**config.mk**
```make
export PLATFORM = asap7
export DESIGN_NAME = cpu_regfile_flat
export DESIGN_NICKNAME = d
export VERILOG_FILES = /design/src/rtl/cpu_pkg.sv /design/src/rtl/cpu_regfile_if.sv /design/src/rtl/cpu_idu.sv /design/src/rtl/cpu_regfile.sv /design/src/flat_wrapper.sv
export SDC_FILE = /design/constraint.sdc
export NUM_CORES = 1
export LEC_CHECK = 0
export BUFFER_PORTS_ARGS = -buffer_cell BUFx4_ASAP7_75t_R
export CAP_MARGIN = 0
export CORE_MARGIN = 1
export CORE_UTILIZATION = 64
export CORNER = TC
export DETAILED_ROUTE_END_ITERATION = 16
export GPL_ROUTABILITY_DRIVEN = 0
export GPL_TIMING_DRIVEN = 0
export PLACE_DENSITY_LB_ADDON = 0.12
export SYNTH_ARGS = -nofsm -noshare
export SYNTH_HDL_FRONTEND = slang
export SYNTH_HIERARCHICAL = 1
export SYNTH_MINIMUM_KEEP_SIZE = 0
export SYNTH_SLANG_ARGS = --single-unit
```
**constraint.sdc**
```tcl
# times in ps, capacitances in fF
create_clock -name clk -period 1050 [get_ports clk]
set_clock_uncertainty 10 [all_clocks]
set_input_delay 52.5 -clock clk [delete_from_list [all_inputs] [get_ports clk]]
set_output_delay 52.5 -clock clk [all_outputs]
set_load 5 [all_outputs]
```
**src/rtl/cpu_pkg.sv**
```systemverilog
// Shared CPU core definitions: IDU opcodes, default register-pair map, flag bit positions.
package cpu_pkg;

    typedef enum logic [1:0] {
        IDU_NONE   = 2'd0,
        IDU_INC    = 2'd1,
        IDU_DEC    = 2'd2,
        IDU_INC_NW = 2'd3
    } idu_op_e;

    localparam int PAIR_BC = 0;
    localparam int PAIR_DE = 1;
    localparam int PAIR_HL = 2;
    localparam int PAIR_FA = 3;
    localparam int PAIR_SP = 4;
    localparam int PAIR_WZ = 5;
    localparam int PAIR_PC = 6;

    localparam int FLAG_Z = 7;
    localparam int FLAG_N = 6;
    localparam int FLAG_H = 5;
    localparam int FLAG_C = 4;

    // Only real inc/dec results are allowed back into a pair.
    function automatic logic idu_writes_back(idu_op_e op);
        return (op == IDU_INC) || (op == IDU_DEC);
    endfunction

endpackage

```
**src/rtl/cpu_regfile_if.sv**
```systemverilog
// Sequencer <-> register file bus: read ports, byte/pair/PC/flag write controls, IDU and status outputs.
interface cpu_regfile_if #(
    parameter int NUM_PAIRS  = 7,
    parameter int READ_PORTS = 2
);
    localparam int IW = $clog2(2 * NUM_PAIRS);
    localparam int PW = $clog2(NUM_PAIRS);

    logic                     commit;
    logic [READ_PORTS*IW-1:0] rd_idx;
    logic [READ_PORTS*8-1:0]  rd_data;
    logic                     wa_en;
    logic [IW-1:0]            wa_idx;
    logic [7:0]               wa_data;
    logic                     wb_en;
    logic [IW-1:0]            wb_idx;
    logic [7:0]               wb_data;
    logic [1:0]               idu_op;
    logic [PW-1:0]            idu_pair;
    logic                     idu_ovr_en;
    logic [15:0]              idu_ovr;
    logic                     idu_wr;
    logic                     pc_wr;
    logic                     flag_wr;
    logic [3:0]               flag_data;
    logic [15:0]              idu_in;
    logic [15:0]              idu_out;
    logic [15:0]              pc;
    logic [3:0]               flags;

    modport master (
        output commit, rd_idx, wa_en, wa_idx, wa_data, wb_en, wb_idx, wb_data,
               idu_op, idu_pair, idu_ovr_en, idu_ovr, idu_wr, pc_wr, flag_wr, flag_data,
        input  rd_data, idu_in, idu_out, pc, flags
    );

    modport slave (
        input  commit, rd_idx, wa_en, wa_idx, wa_data, wb_en, wb_idx, wb_data,
               idu_op, idu_pair, idu_ovr_en, idu_ovr, idu_wr, pc_wr, flag_wr, flag_data,
        output rd_data, idu_in, idu_out, pc, flags
    );

endinterface

```
**src/rtl/cpu_idu.sv**
```systemverilog
// 16-bit increment/decrement/pass unit, purely combinational, wraps modulo 2^16.
module cpu_idu
    import cpu_pkg::*;
(
    input  idu_op_e     op,
    input  logic [15:0] din,
    output logic [15:0] dout
);

    always_comb begin
        case (op)
            IDU_INC, IDU_INC_NW: dout = din + 16'd1;
            IDU_DEC:             dout = din - 16'd1;
            default:             dout = din;
        endcase
    end

endmodule

```
**src/rtl/cpu_regfile.sv**
```systemverilog
// SM83-style byte register file with pair-wide IDU write-back, PC and flag paths, optional bypass.
// All state changes on a commit-qualified clock edge; reads and IDU are zero-latency.
module cpu_regfile
    import cpu_pkg::*;
#(
    parameter int          NUM_PAIRS  = 7,
    parameter int          READ_PORTS = 2,
    parameter int          BYPASS     = 0,
    parameter int          PC_PAIR    = PAIR_PC,
    parameter int          FLAG_REG   = 6,
    parameter logic [15:0] RESET_PC   = 16'h0000
) (
    input  logic           clk,
    input  logic           reset,
    cpu_regfile_if.slave   bus
);

    localparam int NB = 2 * NUM_PAIRS;
    localparam int IW = $clog2(NB);
    localparam int NP = 2 ** IW;

    logic [7:0]    regs     [NB];
    logic [7:0]    nxt      [NB];
    logic [7:0]    regs_pad [NP];
    logic [7:0]    view_pad [NP];
    logic [IW-1:0] pair_hi;
    logic [IW-1:0] pair_lo;
    logic          idu_we;
    idu_op_e       op;

    assign op      = idu_op_e'(bus.idu_op);
    assign pair_hi = IW'({bus.idu_pair, 1'b0});
    assign pair_lo = pair_hi | IW'(1);
    assign idu_we  = bus.idu_wr && idu_writes_back(op);

    // Padding to a power of two makes out-of-range indices read as zero.
    always_comb begin
        for (int i = 0; i < NP; i++) regs_pad[i] = 8'h00;
        for (int i = 0; i < NB; i++) regs_pad[i] = regs[i];
    end

    // IDU input always comes from stored state, never from the bypass path.
    assign bus.idu_in = bus.idu_ovr_en ? bus.idu_ovr : {regs_pad[pair_hi], regs_pad[pair_lo]};

    cpu_idu u_idu (
        .op   (op),
        .din  (bus.idu_in),
        .dout (bus.idu_out)
    );

    // Writes applied lowest priority first so later ones win on colliding bytes.
    always_comb begin
        for (int i = 0; i < NB; i++) begin
            nxt[i] = regs[i];
            if (bus.wa_en && bus.wa_idx == IW'(i)) nxt[i] = bus.wa_data;
            if (bus.wb_en && bus.wb_idx == IW'(i)) nxt[i] = bus.wb_data;
            if (idu_we && pair_hi == IW'(i))       nxt[i] = bus.idu_out[15:8];
            if (idu_we && pair_lo == IW'(i))       nxt[i] = bus.idu_out[7:0];
            if (bus.pc_wr && i == 2 * PC_PAIR)     nxt[i] = bus.idu_out[15:8];
            if (bus.pc_wr && i == 2 * PC_PAIR + 1) nxt[i] = bus.idu_out[7:0];
            if (i == FLAG_REG) begin
                if (bus.flag_wr) nxt[i][7:4] = bus.flag_data;
                nxt[i][3:0] = 4'h0;
            end
        end
    end

    always_ff @(posedge clk) begin
        if (reset) begin
            for (int i = 0; i < NB; i++) regs[i] <= 8'h00;
            regs[2*PC_PAIR]   <= RESET_PC[15:8];
            regs[2*PC_PAIR+1] <= RESET_PC[7:0];
        end else if (bus.commit) begin
            for (int i = 0; i < NB; i++) regs[i] <= nxt[i];
        end
    end

    always_comb begin
        for (int i = 0; i < NP; i++) view_pad[i] = 8'h00;
        for (int i = 0; i < NB; i++) view_pad[i] = (BYPASS != 0 && bus.commit) ? nxt[i] : regs[i];
    end

    always_comb begin
        bus.rd_data = '0;
        for (int k = 0; k < READ_PORTS; k++)
            bus.rd_data[k*8 +: 8] = view_pad[bus.rd_idx[k*IW +: IW]];
    end

    assign bus.pc    = {view_pad[2*PC_PAIR], view_pad[2*PC_PAIR+1]};
    assign bus.flags = view_pad[FLAG_REG][FLAG_Z:FLAG_C];

endmodule

```
**src/flat_wrapper.sv**
```systemverilog
// flat-port wrapper written by rule: the top's interface ports become plain ports
module cpu_regfile_flat import cpu_pkg::*;
#(
    parameter int          NUM_PAIRS  = 7,
    parameter int          READ_PORTS = 2,
    parameter int          BYPASS     = 0,
    parameter int          PC_PAIR    = PAIR_PC,
    parameter int          FLAG_REG   = 6,
    parameter logic [15:0] RESET_PC   = 16'h0000
)
  (clk, reset, bus_commit, bus_rd_idx, bus_wa_en, bus_wa_idx, bus_wa_data, bus_wb_en, bus_wb_idx, bus_wb_data, bus_idu_op, bus_idu_pair, bus_idu_ovr_en, bus_idu_ovr, bus_idu_wr, bus_pc_wr, bus_flag_wr, bus_flag_data, bus_rd_data, bus_idu_in, bus_idu_out, bus_pc, bus_flags);
  cpu_regfile_if #(.NUM_PAIRS(NUM_PAIRS), .READ_PORTS(READ_PORTS)) bus_i ();
  input  logic clk;
  input  logic reset;
  input wire logic [$bits(bus_i.commit)-1:0] bus_commit;
  input wire logic [$bits(bus_i.rd_idx)-1:0] bus_rd_idx;
  input wire logic [$bits(bus_i.wa_en)-1:0] bus_wa_en;
  input wire logic [$bits(bus_i.wa_idx)-1:0] bus_wa_idx;
  input wire logic [$bits(bus_i.wa_data)-1:0] bus_wa_data;
  input wire logic [$bits(bus_i.wb_en)-1:0] bus_wb_en;
  input wire logic [$bits(bus_i.wb_idx)-1:0] bus_wb_idx;
  input wire logic [$bits(bus_i.wb_data)-1:0] bus_wb_data;
  input wire logic [$bits(bus_i.idu_op)-1:0] bus_idu_op;
  input wire logic [$bits(bus_i.idu_pair)-1:0] bus_idu_pair;
  input wire logic [$bits(bus_i.idu_ovr_en)-1:0] bus_idu_ovr_en;
  input wire logic [$bits(bus_i.idu_ovr)-1:0] bus_idu_ovr;
  input wire logic [$bits(bus_i.idu_wr)-1:0] bus_idu_wr;
  input wire logic [$bits(bus_i.pc_wr)-1:0] bus_pc_wr;
  input wire logic [$bits(bus_i.flag_wr)-1:0] bus_flag_wr;
  input wire logic [$bits(bus_i.flag_data)-1:0] bus_flag_data;
  output wire logic [$bits(bus_i.rd_data)-1:0] bus_rd_data;
  output wire logic [$bits(bus_i.idu_in)-1:0] bus_idu_in;
  output wire logic [$bits(bus_i.idu_out)-1:0] bus_idu_out;
  output wire logic [$bits(bus_i.pc)-1:0] bus_pc;
  output wire logic [$bits(bus_i.flags)-1:0] bus_flags;
  assign bus_i.commit = bus_commit;
  assign bus_i.rd_idx = bus_rd_idx;
  assign bus_i.wa_en = bus_wa_en;
  assign bus_i.wa_idx = bus_wa_idx;
  assign bus_i.wa_data = bus_wa_data;
  assign bus_i.wb_en = bus_wb_en;
  assign bus_i.wb_idx = bus_wb_idx;
  assign bus_i.wb_data = bus_wb_data;
  assign bus_i.idu_op = bus_idu_op;
  assign bus_i.idu_pair = bus_idu_pair;
  assign bus_i.idu_ovr_en = bus_idu_ovr_en;
  assign bus_i.idu_ovr = bus_idu_ovr;
  assign bus_i.idu_wr = bus_idu_wr;
  assign bus_i.pc_wr = bus_pc_wr;
  assign bus_i.flag_wr = bus_flag_wr;
  assign bus_i.flag_data = bus_flag_data;
  assign bus_rd_data = bus_i.rd_data;
  assign bus_idu_in = bus_i.idu_in;
  assign bus_idu_out = bus_i.idu_out;
  assign bus_pc = bus_i.pc;
  assign bus_flags = bus_i.flags;
  cpu_regfile #(.NUM_PAIRS(NUM_PAIRS), .READ_PORTS(READ_PORTS), .BYPASS(BYPASS), .PC_PAIR(PC_PAIR), .FLAG_REG(FLAG_REG), .RESET_PC(RESET_PC)) u_core (.clk(clk), .reset(reset), .bus(bus_i));
endmodule
```
======== After elaboration in Yosys (flattened, before gate mapping) ========
Memories as Yosys holds them, arrays and structs flattened.
Cells that the tools add are included.
cells by class
  add/subtract/negate cells ............... 2
  order comparisons ....................... 4
  equal/unequal tests ..................... 35
  multiplexer cells ....................... 81
  bitwise operators ....................... 20
  reduce and logical (&&, ||, !) cells .... 45
operators by type and width
  cell                                                      number
  2-to-1 mux 8 bit                                          69
  binary-select mux 8 bit (select 4 bit)                    4
  == test 4 bit, second input constant                      12
  logical AND 1 bit                                         38
  == test 4 x 3 -> 1 bit, second input constant             8
  one-hot mux 16 bit (2 select lines)                       1
  greater-or-equal comparator 5 bit, second input constant  4
  inverter 4 -> 5 bit                                       4
  adder 16 x 1 -> 16 bit, second input constant             1
  == test 4 x 2 -> 1 bit, second input constant             4
  zero test 4 bit                                           4
  2-to-1 mux 16 bit                                         1
  OR 1 bit                                                  16
  subtractor 16 x 1 -> 16 bit, second input constant        1
  == test 3 bit, second input constant                      3
  == test 4 x 1 -> 1 bit, second input constant             2
  == test 3 x 2 -> 1 bit, second input constant             2
  2-to-1 mux 1 bit                                          5
  == test 2 bit, second input constant                      2
  2-to-1 mux 4 bit                                          1
  == test 3 x 1 -> 1 bit, second input constant             1
  zero test 3 bit                                           1
  == test 2 x 1 -> 1 bit, second input constant             1
  OR reduction 2 bit                                        1
  logical OR 1 bit                                          1
word-level totals
  bits in registers ....................... 0
  memory bits (writable) .................. 112
  bits of input ports ..................... 66
  output and inout port bits .............. 68
  logic and storage cells ................. 188
  memories ................................ 1
memory list
  memory       depth  bits a word  read ports  clocked after memory_dff  wr ports  line               text
  u_core.regs  14     8            14          0                         14        cpu_regfile.sv:22  logic [7:0] regs [NB];

======== Logic depth before layout (Yosys ltp) ========
Gate-level depths: netlist of the first run.
  depth in word-level cells ............... 10
  mapped depth ............................ 17
  gate-level depth less buffers ........... 15

======== Modules after synthesis ========
Netlist of the first run, hierarchy kept.
by module, submodules not included
  module       times used  cells each  area an instance (um2)  sequential area each (um2)
  cpu_regfile  1           1591        176.782                 31.493
  cpu_idu      1           143         15.032                  0.000

======== Least setup slack after synthesis of the first run ========
No wires, ideal clock.
  kind .................................... input-to-reg
  from .................................... in bus_idu_pair[1]
  to ...................................... mem u_core.regs[4][4], in the netlist u_core/regs[0][36]
  library setup time ...................... 18.0 ps
  arrival ................................. 580.3 ps
  data required time ...................... 1022.0 ps
  slack ................................... 441.7 ps
  cell stages on the path ................. 15
  path buffers ............................ 1
  cell sequence ........................... INVx1 NAND2x2 BUFx2 OAI22x1 OA21x2 AO22x1 FAx1 NAND2x1 AO21x1 OR5x1 OA21x2 XNOR2x1 OA21x2 OA31x2 OA21x2
RTL lines
  element             line                text
  start: declaration  flat_wrapper.sv:24  input wire logic [$bits(bus_i.idu_pair)-1:0] bus_idu_pair;
  end: declaration    cpu_regfile.sv:22

======== Worst setup path after layout of the first run ========
  from .................................... in bus_idu_pair[1]
  to ...................................... out bus_idu_out[12]
on the way
  longest elaborated chain between the ends .. 7
  elaborated cells between the ends (all ways) .. 12
  those cells by class .................... 2 x add/sub; 8 x mux; 2 x bitwise
RTL lines
  element                                                                       line                          text
  inverter 4 -> 5 bit (implied by the code)                                     cpu_regfile.sv:43             assign bus.idu_in = bus.idu_ovr_en ? bus.idu_ovr : {regs_pad[pair_hi], regs_pad[pair_lo]};
  binary-select mux 8 bit (select 4 bit)                                        cpu_regfile.sv:43
  2-to-1 mux 8 bit (implied by the code) (2 in series)                          cpu_regfile.sv:43
  2-to-1 mux 16 bit *                                                           cpu_regfile.sv:43
  subtractor 16 x 1 -> 16 bit / adder 16 x 1 -> 16 bit (equally long branches)  cpu_idu.sv:13, cpu_idu.sv:12
  one-hot mux 16 bit (2 select lines) *                                         cpu_idu.sv:11                 case (op)
  end: declaration                                                              flat_wrapper.sv:33            output wire logic [$bits(bus_i.idu_out)-1:0] bus_idu_out;
Every way passes the cells marked *; elsewhere a longest branch is shown, timed or not. The select of a mux whose other input is x is not followed.

==> results of run 1 <==
[cells by family (layout without fill, tap and decap cells)]
logic type / count (synthesis) / in the layout / synth area share
compound gates: 691 / 691 / 0.418
flops: 108 / 108 / 0.164
xor+xnor: 16 / 16 / 0.0137
fa+ha+maj: 1 / 1 / 0.00106
buf+inv: 335 / 472 / 0.113
simple gates: 583 / 583 / 0.290
[tightest hold or removal path: cells and delay by family]
kind,cells,cell delay (ps)
buffers and inverters,2,29
AOI/OAI and AO/OA,2,34
[per-layer routing]
metal  vias up  routed length, um  GRT usage
M1        6606                  -          -
M2        9688               1950      0.462
M3        2435               3030      0.410
M4         423               1250     0.0775
M5          29                470     0.0823
M6           6                 40   0.000340
M7           -                 16    0.00460
[area by class of cell]
cell class                      count  area, um^2
Multi-Input combinational cell   1291         139
Inverter                          139        6.15
Tap cell                          126        3.67
Timing Repair Buffer              122        12.5
Fill cell                        1642        83.8
Buffer                            196        15.4
Clock buffer                       11        1.33
Clock inverter                      4       0.889
Sequential cell                   108        31.5
[power groups by stage]
stage          clock network, mW  registers, mW  logic (mW)
5_1_grt                   0.0724          0.149       0.217
4_1_cts                   0.0692          0.148       0.208
6_report                  0.0704          0.149       0.213
3_5_place_dp                   0          0.153       0.208
3_3_place_gp                   0          0.153       0.206
2_1_floorplan                  0          0.149       0.160
[worst max path at each step]
stage               startpoint                          endpoint  slack (ps)
6_report       bus_idu_pair[1]                   bus_idu_out[12]         362
3_3_place_gp   bus_idu_pair[1]  u_core/regs[0][36]$_SDFFCE_PN0P_         375
4_1_cts        bus_idu_pair[1]                   bus_idu_out[12]         375
5_1_grt        bus_idu_pair[1]                   bus_idu_out[12]         354
3_5_place_dp   bus_idu_pair[1]  u_core/regs[0][36]$_SDFFCE_PN0P_         371
2_1_floorplan  bus_idu_pair[1]  u_core/regs[0][36]$_SDFFCE_PN0P_         442
[cells in the final DEF, fill, tap and decap left out, types with 5 or more instances in the layout]
cell      instances
OAI22x1          41
AND4x1           54
BUFx6f            9
OR3x1           125
AOI211x1         17
AO21x1          136
OA221x2           7
INVx1           136
NAND2x1         139
AO221x1           5
NOR2x1           29
AO21x2            7
AOI21x1          11
OR5x1            40
OAI21x1          89
OA31x2           19
AO22x1           12
AND3x1           44
NOR2x2            7
BUFx4f            5
OR2x2            26
OA21x2          201
BUFx4           131
AND2x2           66
DFFHQNx1        108
BUFx2           165
OA211x2         118
OR4x1            21
XNOR2x2          11
AO32x1           10
NOR3x1            5
AO31x2            9
AND5x1           18
BUFx3            16
==> results by group, run 1 <==
Pwr
  – Leak Pwr: 182 nW
  – P_sw: 0.179 mW
  – Peak supply drop: 905 uV
  – Clock power frac: 0.163
  – P_int: 0.253 mW
  – Seq pwr share: 0.345
  – Tot Pwr: 0.432 mW
  – PwrDens: 2060 nW/um^2
  – Combinational share of power: 0.492
  – Sw Ratio: 0.414

Logic synthesis
  – Mapped Avg Cell Area: 0.111 um^2
  – Yosys warns: 35
  – Yosys cell types: 49
  – Sequential fraction of the synthesis area: 0.164
  – Top_reg_cell synth: DFFHQNx1
  – Synth top area share: 0.164
  – Synth top cells by count: 201 x OA21x2, 165 x BUFx2, 139 x NAND2x1
  – Post-synth ARST share: 0
  – Leading post-synthesis cells by cell area: DFFHQNx1 16%, OA21x2 11%, OA211x2 7.2%
  – Syn nets: 1801
  – Area leader, netlist: DFFHQNx1
  – Syn Inst Count: 1734
  – Register bit total from synthesis: 108
  – Count leader, synth: OA21x2
  – Synthesized area: 192 um^2

CTS
  – Hold-fix buffers at CTS: 0
  – # Post-CTS Setup Buffers: 0
  – H-Tree Depth: 3
  – TritonCTS Sinks: 108
  – Clock Tree Buf Depth: 2
  – CTS tree: built
  – Worst-Skew Late Latency: 70 ps
  – Clk root buf: BUFx4
  – PostCTS Resize Cnt: 0
  – CTS Buf Count: 9
  – Worst-path clk slew: 33 ps

Timing
  – Fin. max-slew vios: 0
  – RSZ-0062 raised after global routing: false
  – FMAX: 1.45 GHz
  – Min Tclk post-route: 688 ps
  – Final period utilization: 0.655
  – Total negative setup slack: 0 ps
  – Worst-Margin Slew: 109 ps
  – Worst setup margin: 362 ps
  – Final Setup Violations: 0
  – Hold Slack: 17.7 ps
  – Final Hold Viols: 0
  – Max transition margin: 0.659

Setup path
  – Crit end category: output pin
  – R2R Path End: u_core/regs[0][36]$_SDFFCE_PN0P_
  – Worst-path maximum fanout: 10
  – CP most frequent cell: BUFx4
  – Crit Path Class: in -> out
  – Reg2Reg Launch Point: u_core/regs[0][40]$_SDFFCE_PN0P_
  – Slowest stage delay, CP: 66 ps
  – CP top delay family: simple AND/OR/NAND/NOR gates
  – Worst path bufs/invs: 4
  – CP required: 988 ps
  – Slowest CP cell: FAx1
  – CP Depth: 14
  – Worst R2R Path Depth: 13
  – Critical path cell sequence: BUFx4 > INVx1 > NAND2x2 > BUFx2 > OAI22x1 > OR3x1 > AO22x1 > FAx1 > NAND2x1 > AO21x1 > OR5x1 > OA21x2 > XNOR2x1 > BUFx4
  – R2R Setup Slk: 469 ps
  – CP startpoint kind: input pin
  – WP data arrival: 626 ps

Die
  – Die height: 19.3 um
  – Core footprint: 294 um^2
  – Die area: 373 um^2
  – Initial core utilization: 0.653
  – Row cnt: 63
  – # IOs: 134
  – Die width: 19.3 um

Drt
  – Final WL: 6760 um
  – Routed Antenna Nets: 0
  – Wire length per cell: 3.39 um
  – Via/cell ratio: 9.61
  – DR pass1 iterations: 7
  – Via count: 19200
  – Iter 0 DRT Violations: 698
  – Residual DRC: 0

Worst hold path
  – Hold Startpoint: bus_flag_data[0]
  – Hold Path End: u_core/regs[0][48]$_SDFFCE_PN0P_
  – Worst Hold Class: in -> reg
  – Hold path depth: 4

Global route
  – Largest net degree at the start of global routing: 19
  – Total congestion overflow: 0
  – First-pass GRT wire length: 9460 um
  – GR Util All Layers: 0.211
  – Vias in the first global route: 15900

Cells and area
  – Area grow syn2layout: 9.56%
  – Ant. Diodes: 0
  – Biggest register: u_core/regs
  – Layout Cell Area excl Fill: 210 um^2
  – Max FFs per register: 108
  – Non-Filler Instances: 1997
  – Largest regs: u_core/regs: 108 flops
  – Share of layout cells above drive strength 1: 0.439
  – # nets final: 1934
  – Fin util: 0.715

Placement
  – Port Buffers: 122
  – Pre-CTS setup slack: 371 ps
  – Placed insts: 1982
  – Final HPWL DP: 5530 um
  – Placed cell areas: 208 um^2

Outcome
  – Outcome: completed

Flow run
  – Max-Cap Viols: 0
Note: power is estimated with default switching activity, not from simulation.
==> inputs of run 2 (changes only) <==
--- a/config.mk
+++ b/config.mk
@@ -5,10 +5,11 @@
 export SDC_FILE = /design/constraint.sdc
 export NUM_CORES = 1
 export LEC_CHECK = 0
+export ABC_AREA = 1
 export BUFFER_PORTS_ARGS = -buffer_cell BUFx4_ASAP7_75t_R
 export CAP_MARGIN = 0
 export CORE_MARGIN = 1
-export CORE_UTILIZATION = 64
+export CORE_UTILIZATION = 56
 export CORNER = TC
 export DETAILED_ROUTE_END_ITERATION = 16
 export GPL_ROUTABILITY_DRIVEN = 0
==> constraint.sdc (replaced) <==
# times in ps, capacitances in fF
create_clock -name clk -period 610 [get_ports clk]
set_clock_uncertainty 10 [all_clocks]
set_input_delay 30.5 -clock clk [delete_from_list [all_inputs] [get_ports clk]]
set_output_delay 30.5 -clock clk [all_outputs]
set_load 5 [all_outputs]
==> run 2 against run 1 <==
Sequential power increased by 72%. Critical path depth unchanged. Critical path type is now reg -> out. Worst hold slack got worse by 13 ps. Count of clock-buffer cells in the layout decreased by 2.
==> results by group, run 2 <==
Setup path
  – Crit Path Class: reg -> out (was in -> out)
  – WP data arrival: 558 ps (was 626 ps)
  – Worst-path maximum fanout: 7 (was 10)
  – Crit end category: output pin (unchanged)
  – CP required: 570 ps (was 988 ps)
  – CP startpoint kind: flip-flop (was input pin)

Cells and area
  – # nets final: 2213 (was 1934)
  – Share of layout cells above drive strength 1: 0.247 (was 0.439)
  – Layout Cell Area excl Fill: 235 um^2 (was 210 um^2)
  – Ant. Diodes: 0 (unchanged)
  – Commonest non-fill, non-tap cell in the layout: NAND2x1 (was OA21x2)
  – Most frequent cells in the layout: 299 x NAND2x1, 249 x OAI21x1, 209 x AO21x1 (was 201 x OA21x2, 165 x BUFx2, 139 x NAND2x1)
  – Fin util: 0.618 (was 0.715)
  – Max FFs per register: 108 (unchanged)
  – Biggest register: u_core/regs (unchanged)
  – Area grow syn2layout: 9.14% (was 9.56%)
  – # fillers: 2316 (was 1642)
  – Non-Filler Instances: 2295 (was 1997)
  – Largest regs: u_core/regs: 108 flops (unchanged)

Timing
  – Final Hold Viols: 0 (unchanged)
  – FMAX: 1.67 GHz
  – Fin. max-slew vios: 0 (unchanged)
  – Min Tclk post-route: 599 ps
  – Final period utilization: 0.981
  – Max transition margin: 0.568 (was 0.659)
  – Worst-Margin Slew: 138 ps (was 109 ps)
  – RSZ-0062 raised after global routing: false (unchanged)
  – Final Setup Violations: 0 (unchanged)

Logic synthesis
  – Leading post-synthesis cells by cell area: DFFHQNx1 15%, OAI21x1 14%, NAND2x1 12% (was DFFHQNx1 16%, OA21x2 11%, OA211x2 7.2%)
  – Register bit total from synthesis: 108 (unchanged)
  – Count leader, synth: NAND2x1 (was OA21x2)
  – Post-synth ARST share: 0 (unchanged)
  – Syn Inst Count: 2009 (was 1734)
  – Synth top area share: 0.146 (was 0.164)
  – Synth top cells by count: 301 x NAND2x1, 249 x OAI21x1, 210 x AO21x1 (was 201 x OA21x2, 165 x BUFx2, 139 x NAND2x1)
  – Synthesized area: 215 um^2 (was 192 um^2)
  – Sequential fraction of the synthesis area: 0.146 (was 0.164)
  – Simple-gate share of the synthesized area: 0.305 (was 0.290)
  – Yosys cell types: 44 (was 49)
  – Yosys warns: 35 (unchanged)
  – Xor/xnor share of the synthesized area: 0.0123 (was 0.0137)
  – Mapped Avg Cell Area: 0.107 um^2 (was 0.111 um^2)
  – Post-synthesis adder-cell area fraction: 0.000949 (was 0.00106)
  – Complex-gate fraction of the synthesized area: 0.422 (was 0.418)
  – Syn nets: 2076 (was 1801)
  – Area leader, netlist: DFFHQNx1 (unchanged)
  – Largest family of logic cells by synthesized area: compound AO/OA/AOI/OAI gates (unchanged)
  – Top_reg_cell synth: DFFHQNx1 (unchanged)

Outcome
  – Outcome: completed (unchanged)

Placement
  – Final HPWL DP: 6240 um (was 5530 um)
  – Placed cell areas: 231 um^2 (was 208 um^2)
  – Port Buffers: 112 (was 122)
  – Placed insts: 2265 (was 1982)

Global route
  – Largest net degree at the start of global routing: 23 (was 19)
  – Total congestion overflow: 0 (unchanged)
  – GR Util All Layers: 0.193 (was 0.211)
  – Vias in the first global route: 16700 (was 15900)
  – First-pass GRT wire length: 10600 um (was 9460 um)

CTS
  – Clock Tree Buf Depth: 2 (unchanged)
  – Worst-path clk slew: 43 ps (was 33 ps)
  – CTS tree: built (unchanged)
  – CTS Buf Count: 9 (unchanged)
  – TritonCTS Sinks: 108 (unchanged)
  – H-Tree Depth: 3 (unchanged)
  – Worst-Skew Late Latency: 76 ps (was 70 ps)
  – Clk root buf: BUFx4 (unchanged)

Pwr
  – Peak supply drop: 1430 uV (was 905 uV)
  – Tot Pwr: 0.831 mW (was 0.432 mW)
  – Leak Pwr: 189 nW (was 182 nW)
  – PwrDens: 3540 nW/um^2 (was 2060 nW/um^2)

Drt
  – Residual DRC: 0 (unchanged)
  – Via count: 19700 (was 19200)
  – Via/cell ratio: 8.58 (was 9.61)
  – Routed Antenna Nets: 0 (unchanged)
  – Final WL: 7560 um (was 6760 um)
  – DR pass1 iterations: 6 (was 7)
  – Iter 0 DRT Violations: 420 (was 698)
  – Wire length per cell: 3.30 um (was 3.39 um)

Die
  – Die height: 21.6 um (was 19.3 um)
  – Die area: 466 um^2 (was 373 um^2)
  – # IOs: 134 (unchanged)
  – Row cnt: 72 (was 63)
  – Initial core utilization: 0.566 (was 0.653)
  – Die width: 21.6 um (was 19.3 um)
  – Core footprint: 380 um^2 (was 294 um^2)

Worst hold path
  – Worst Hold Class: in -> reg (unchanged)

Flow run
  – Max-Cap Viols: 0 (unchanged)
[run 2: worst max-delay path: stages (launching register included)]
cell	delay, ps
DFFHQNx1	72
INVx1	36
AOI22x1	22
AO21x1	26
AOI21x1	15
AO21x1	37
INVx1	26
OAI21x1	18
NAND2x1	21
NOR2x1	29
AOI21x1	25
INVx2	15
OA21x2	25
AO22x1	57
BUFx4	55
[run 2: cells by family (layout without fill, tap and decap cells)]
| kind of cell | after synthesis | count (layout) |
|---|---|---|
| DFF | 108 | 108 |
| AOI/OAI and AO/OA | 816 | 816 |
| and+or+nand+nor | 678 | 678 |
| xor gates and xnor gates | 16 | 16 |
| adders and majority gates | 1 | 1 |
| buffers and inverters | 390 | 532 |
[run 2: routing by layer]
layer  track usage  part of all wire  up-vias  wire length (um)
M7               0           0.00026        -                 2
M2           0.438              0.33    10500              2520
M5          0.0603             0.047        4               353
M4          0.0637              0.15      271              1140
M3           0.381              0.47     1914              3550
M6               0           0.00013        2                 1
M1               -                 -     7011                 -
[run 2: final timing paths]
kind                                      from                               end  slack, ps  depth (start not counted)
min                                      reset  u_core/regs[0][54]$_SDFFCE_PN0P_          5                          4
max          u_core/regs[0][103]$_SDFFCE_PP0P_                    bus_idu_out[5]         11                         14
min reg2reg   u_core/regs[0][31]$_SDFFCE_PN0P_  u_core/regs[0][31]$_SDFFCE_PN0P_         71                          3
max reg2reg  u_core/regs[0][103]$_SDFFCE_PP0P_  u_core/regs[0][49]$_SDFFCE_PN0P_         43                         20
[run 2: area by class of cell]
cell class,count,area (um^2),share of cell area
Timing Repair Buffer,126,12.5,0.0532
Sequential cell,108,31.5,0.134
Tap cell,144,4.20,0.0179
Clock inverter,7,1.78,0.00758
Multi-Input combinational cell,1511,159,0.680
Clock buffer,9,0.919,0.00391
Buffer,174,14.5,0.0619
Inverter,216,9.80,0.0417
[run 2: where the power goes]
part / internal, mW / switching [mW] / total (mW)
Combinational: 0.155 / 0.287 / 0.442
Sequential: 0.235 / 0.0216 / 0.256
Clock: 0.0382 / 0.0944 / 0.133
[run 2: what timing repair did]
action | 4_1_cts | 5_1_grt
endpoints found under the setup margin | 10 | 9
hold endpoints to repair | 18 | 0
cloned | 0 | 0
hold buffers | 11 | 0
resized for setup | 3 | 6
pin swaps | 0 | 1
setup buffers | 1 | 2
[run 2: metrics by stage]
step           worst slack [ps]  hold slack, ps  TNS [ps]
2_1_floorplan              50.4            49.8         0
3_3_place_gp              -59.6            68.3      -975
3_5_place_dp              -61.6            70.1     -1193
4_1_cts                    2.21            2.04         0
5_1_grt                  0.0248            2.64         0
6_report                   11.4            4.60         0
==> inputs of run 3 (changes only) <==
--- a/config.mk
+++ b/config.mk
@@ -5,9 +5,9 @@
 export SDC_FILE = /design/constraint.sdc
 export NUM_CORES = 1
 export LEC_CHECK = 0
-export ABC_AREA = 1
 export BUFFER_PORTS_ARGS = -buffer_cell BUFx4_ASAP7_75t_R
 export CAP_MARGIN = 0
+export CORE_ASPECT_RATIO = 1.75
 export CORE_MARGIN = 1
 export CORE_UTILIZATION = 56
 export CORNER = TC
==> constraint.sdc (replaced) <==
# times in ps, capacitances in fF
create_clock -name clk -period 535 [get_ports clk]
set_clock_uncertainty 10 [all_clocks]
set_input_delay 26.75 -clock clk [delete_from_list [all_inputs] [get_ports clk]]
set_output_delay 26.75 -clock clk [all_outputs]
set_load 5 [all_outputs]
==> run 3 against run 2 <==
The flow now finishes with violations (setup timing). Count of clock-buffer cells in the layout increased by 1. Clock power increased by 15%. Combinational power increased by 0.9%. Routed wire length decreased by 3.0%. First-iteration DRC count increased by 26%. Sequential share of layout area increased by 1.1 points. Worst setup slack got worse by 21 ps. Critical path type is now reg -> reg. Highest routed layer unchanged.
==> results by group, run 3 (same netlist as run 1, synthesis figures left out) <==
Outcome
  – Outcome: finished, violations left (was completed)
  – Failing checks: setup timing

Drt
  – Routed Antenna Nets: 0 (unchanged)
  – DR WL M4: 819 um (was 1140 um)
  – Via/cell ratio: 9.16 (was 8.58)
  – Routed wl M3: 3610 um (was 3550 um)
  – Via count: 19100 (was 19700)
  – WL M2: 1960 um (was 2520 um)
  – Wire length per cell: 3.51 um (was 3.30 um)
  – Residual DRC: 0 (unchanged)
  – DR pass1 iterations: 4 (was 6)
  – Final WL: 7340 um (was 7560 um)
  – Iter 0 DRT Violations: 529 (was 420)

Setup path
  – R2R Setup Slk: -10 ps (was 43 ps)
  – CP required: 579 ps (was 570 ps)
  – Slowest stage delay, CP: 67 ps (was 72 ps)
  – Reg2Reg Launch Point: u_core/regs[0][32]$_SDFFCE_PN0P_ (was u_core/regs[0][103]$_SDFFCE_PP0P_)
  – R2R Path End: u_core/regs[0][38]$_SDFFCE_PN0P_ (was u_core/regs[0][49]$_SDFFCE_PN0P_)
  – Crit Path Class: reg -> reg (was reg -> out)
  – Worst path bufs/invs: 1 (was 4)
  – Slowest CP cell: DFFHQNx1 (unchanged)
  – Worst R2R Path Depth: 15 (was 20)
  – Crit end category: flip-flop (was output pin)
  – CP top delay family: compound AO/OA/AOI/OAI gates (unchanged)
  – Worst-path maximum fanout: 7 (unchanged)
  – Critical path cell sequence: NAND2x1 > OA211x2 > OR3x1 > OA211x2 > AO21x2 > OR4x1 > NOR3x1 > OAI22x1 > AO221x1 > AND3x1 > OR4x2 > BUFx6f > OA21x2 > OA31x2 > OA21x2 (was INVx1 > AOI22x1 > AO21x1 > AOI21x1 > AO21x1 > INVx1 > OAI21x1 > NAND2x1 > NOR2x1 > AOI21x1 > INVx2 > OA21x2 > AO22x1 > BUFx4)
  – WP data arrival: 589 ps (was 558 ps)
  – CP startpoint kind: flip-flop (unchanged)

CTS
  – Clock Tree Buf Depth: 2 (unchanged)
  – CTS Buf Count: 9 (unchanged)
  – H-Tree Depth: 3 (unchanged)
  – Clk root buf: BUFx8 (was BUFx4)
  – CTS tree: built (unchanged)
  – Worst-Skew Late Latency: 58 ps (was 76 ps)
  – Worst-path clk slew: 22 ps (was 43 ps)
  – TritonCTS Sinks: 108 (unchanged)

Pwr
  – PwrDens: 4100 nW/um^2 (was 3540 nW/um^2)
  – Peak supply drop: 1700 uV (was 1430 uV)
  – Leak Pwr: 192 nW (was 189 nW)

Global route
  – First-pass GRT wire length: 10200 um (was 10600 um)
  – Vias in the first global route: 16500 (was 16700)
  – Largest net degree at the start of global routing: 19 (was 23)
  – Total congestion overflow: 0 (unchanged)
  – GR Util All Layers: 0.200 (was 0.193)

Die
  – Initial core utilization: 0.567 (was 0.566)
  – Die height: 26.5 um (was 21.6 um)
  – Row cnt: 90 (was 72)
  – Die area: 423 um^2 (was 466 um^2)
  – # IOs: 134 (unchanged)
  – Die width: 16.0 um (was 21.6 um)
  – Core footprint: 339 um^2 (was 380 um^2)

Cells and area
  – Area grow syn2layout: 13.4% (was 9.14%)
  – Layout Cell Area excl Fill: 218 um^2 (was 235 um^2)
  – Ant. Diodes: 0 (unchanged)
  – Largest regs: u_core/regs: 108 flops (unchanged)
  – # nets final: 1971 (was 2213)
  – Non-Filler Instances: 2089 (was 2295)
  – Max FFs per register: 108 (unchanged)
  – Biggest register: u_core/regs (unchanged)
  – Most frequent cells in the layout: 201 x OA21x2, 157 x BUFx2, 138 x NAND2x1 (was 299 x NAND2x1, 249 x OAI21x1, 209 x AO21x1)
  – Commonest non-fill, non-tap cell in the layout: OA21x2 (was NAND2x1)
  – Share of layout cells above drive strength 1: 0.464 (was 0.247)

Timing
  – Worst setup margin: -9.94 ps (was 11.4 ps)
  – FMAX: 1.84 GHz
  – RSZ-0062 raised after global routing: true (was false)
  – Worst-Margin Slew: 111 ps (was 138 ps)
  – Fin. max-slew vios: 0 (unchanged)
  – Total negative setup slack: -29.8 ps (was 0 ps)
  – Max transition margin: 0.653 (was 0.568)
  – Final period utilization: 1.02
  – Final Hold Viols: 0 (unchanged)
  – Final Setup Violations: 7 (was 0)
  – Min Tclk post-route: 545 ps

Placement
  – Placed cell areas: 210 um^2 (was 231 um^2)
  – Port Buffers: 122 (was 112)
  – Pre-CTS setup slack: -76.4 ps (was -61.6 ps)
  – Final HPWL DP: 6140 um (was 6240 um)
  – Placed insts: 2036 (was 2265)

Flow run
  – Max-Cap Viols: 0 (unchanged)

Worst hold path
  – Hold Startpoint: bus_flag_data[1] (was reset)
  – Worst Hold Class: in -> reg (unchanged)
  – Hold path depth: 4 (unchanged)
  – Hold Path End: u_core/regs[0][49]$_SDFFCE_PN0P_ (was u_core/regs[0][54]$_SDFFCE_PN0P_)
==> run 3: changes by cell type in the layout (fill, tap and decap cells not counted), moves of 49 or more <==
cell	delta
NAND2x1	-161
OAI21x1	-160
AOI21x1	-152
OA211x2	+116
NOR2x1	-100
OA21x2	+96
AO21x1	-77
INVx1	-72
OR3x1	+49
==> run 3: worst min-delay path, stage by stage <==
cell and delay (ps):
BUFx4 22, INVx1 11, OA211x2 27, AOI22x1 9
==> run 3: through the flow <==
stage                     hold slack, ps  utilization  total power, mW
after detailed placement            54.4        0.621            0.718
after floorplan                     43.5            -            0.608
after global placement              54.6        0.621            0.715
after global routing                14.0        0.643            0.906
final                               15.4        0.643            0.892
after CTS                           13.8        0.638            0.875
==> run 3: final cells by class <==
cell class | count | area [um^2]
multi-input combinational | 1291 | 139
clock inverter | 6 | 0.802
clock buffer | 10 | 1.65
timing repair buffer | 160 | 16.5
sequential | 108 | 31.5
inverter | 139 | 6.24
fill | 1988 | 121
buffer | 195 | 16.4
tap | 180 | 5.25
==> run 3: worst max path at each step <==
stage,from,end,slack (ps),cells after the start
finish,u_core/regs[0][32]$_SDFFCE_PN0P_,u_core/regs[0][38]$_SDFFCE_PN0P_,-10,15
global route,u_core/regs[0][32]$_SDFFCE_PN0P_,bus_idu_out[14],-17,12
CTS,u_core/regs[0][32]$_SDFFCE_PN0P_,u_core/regs[0][38]$_SDFFCE_PN0P_,-6,15
detailed placement,bus_idu_pair[0],u_core/regs[0][36]$_SDFFCE_PN0P_,-76,16
global placement,bus_idu_pair[0],u_core/regs[0][36]$_SDFFCE_PN0P_,-76,16
floorplan,bus_idu_pair[1],u_core/regs[0][51]$_SDFFCE_PN0P_,0.2,16
==> run 3: metal layers <==
| layer | up-vias | GRT usage | share of wire |
|---|---|---|---|
| M1 | 6683 | - | - |
| M2 | 10000 | 0.351 | 0.27 |
| M3 | 1931 | 0.426 | 0.49 |
| M4 | 482 | 0.0364 | 0.11 |
| M5 | 12 | 0.157 | 0.12 |
| M6 | 8 | 0.000590 | 0.00068 |
| M7 | - | 0.00913 | 0.0035 |
==> run 3: where the power goes <==
part           total (mW)  switching (mW)  internal [mW]  leakage [nW]
Combinational       0.446           0.248          0.199           164
Sequential          0.292          0.0284          0.264          24.5
Clock               0.153          0.0870         0.0662          2.93
Total               0.892           0.363          0.529           192
==> run 3: what timing repair did <==
| item | CTS | global route |
|---|---|---|
| pin swaps | 12 | 14 |
| setup endpoints to repair | 23 | 26 |
| setup buffers | 32 | 7 |
| hold buffers | 0 | 0 |
| gates resized for setup | 18 | 25 |
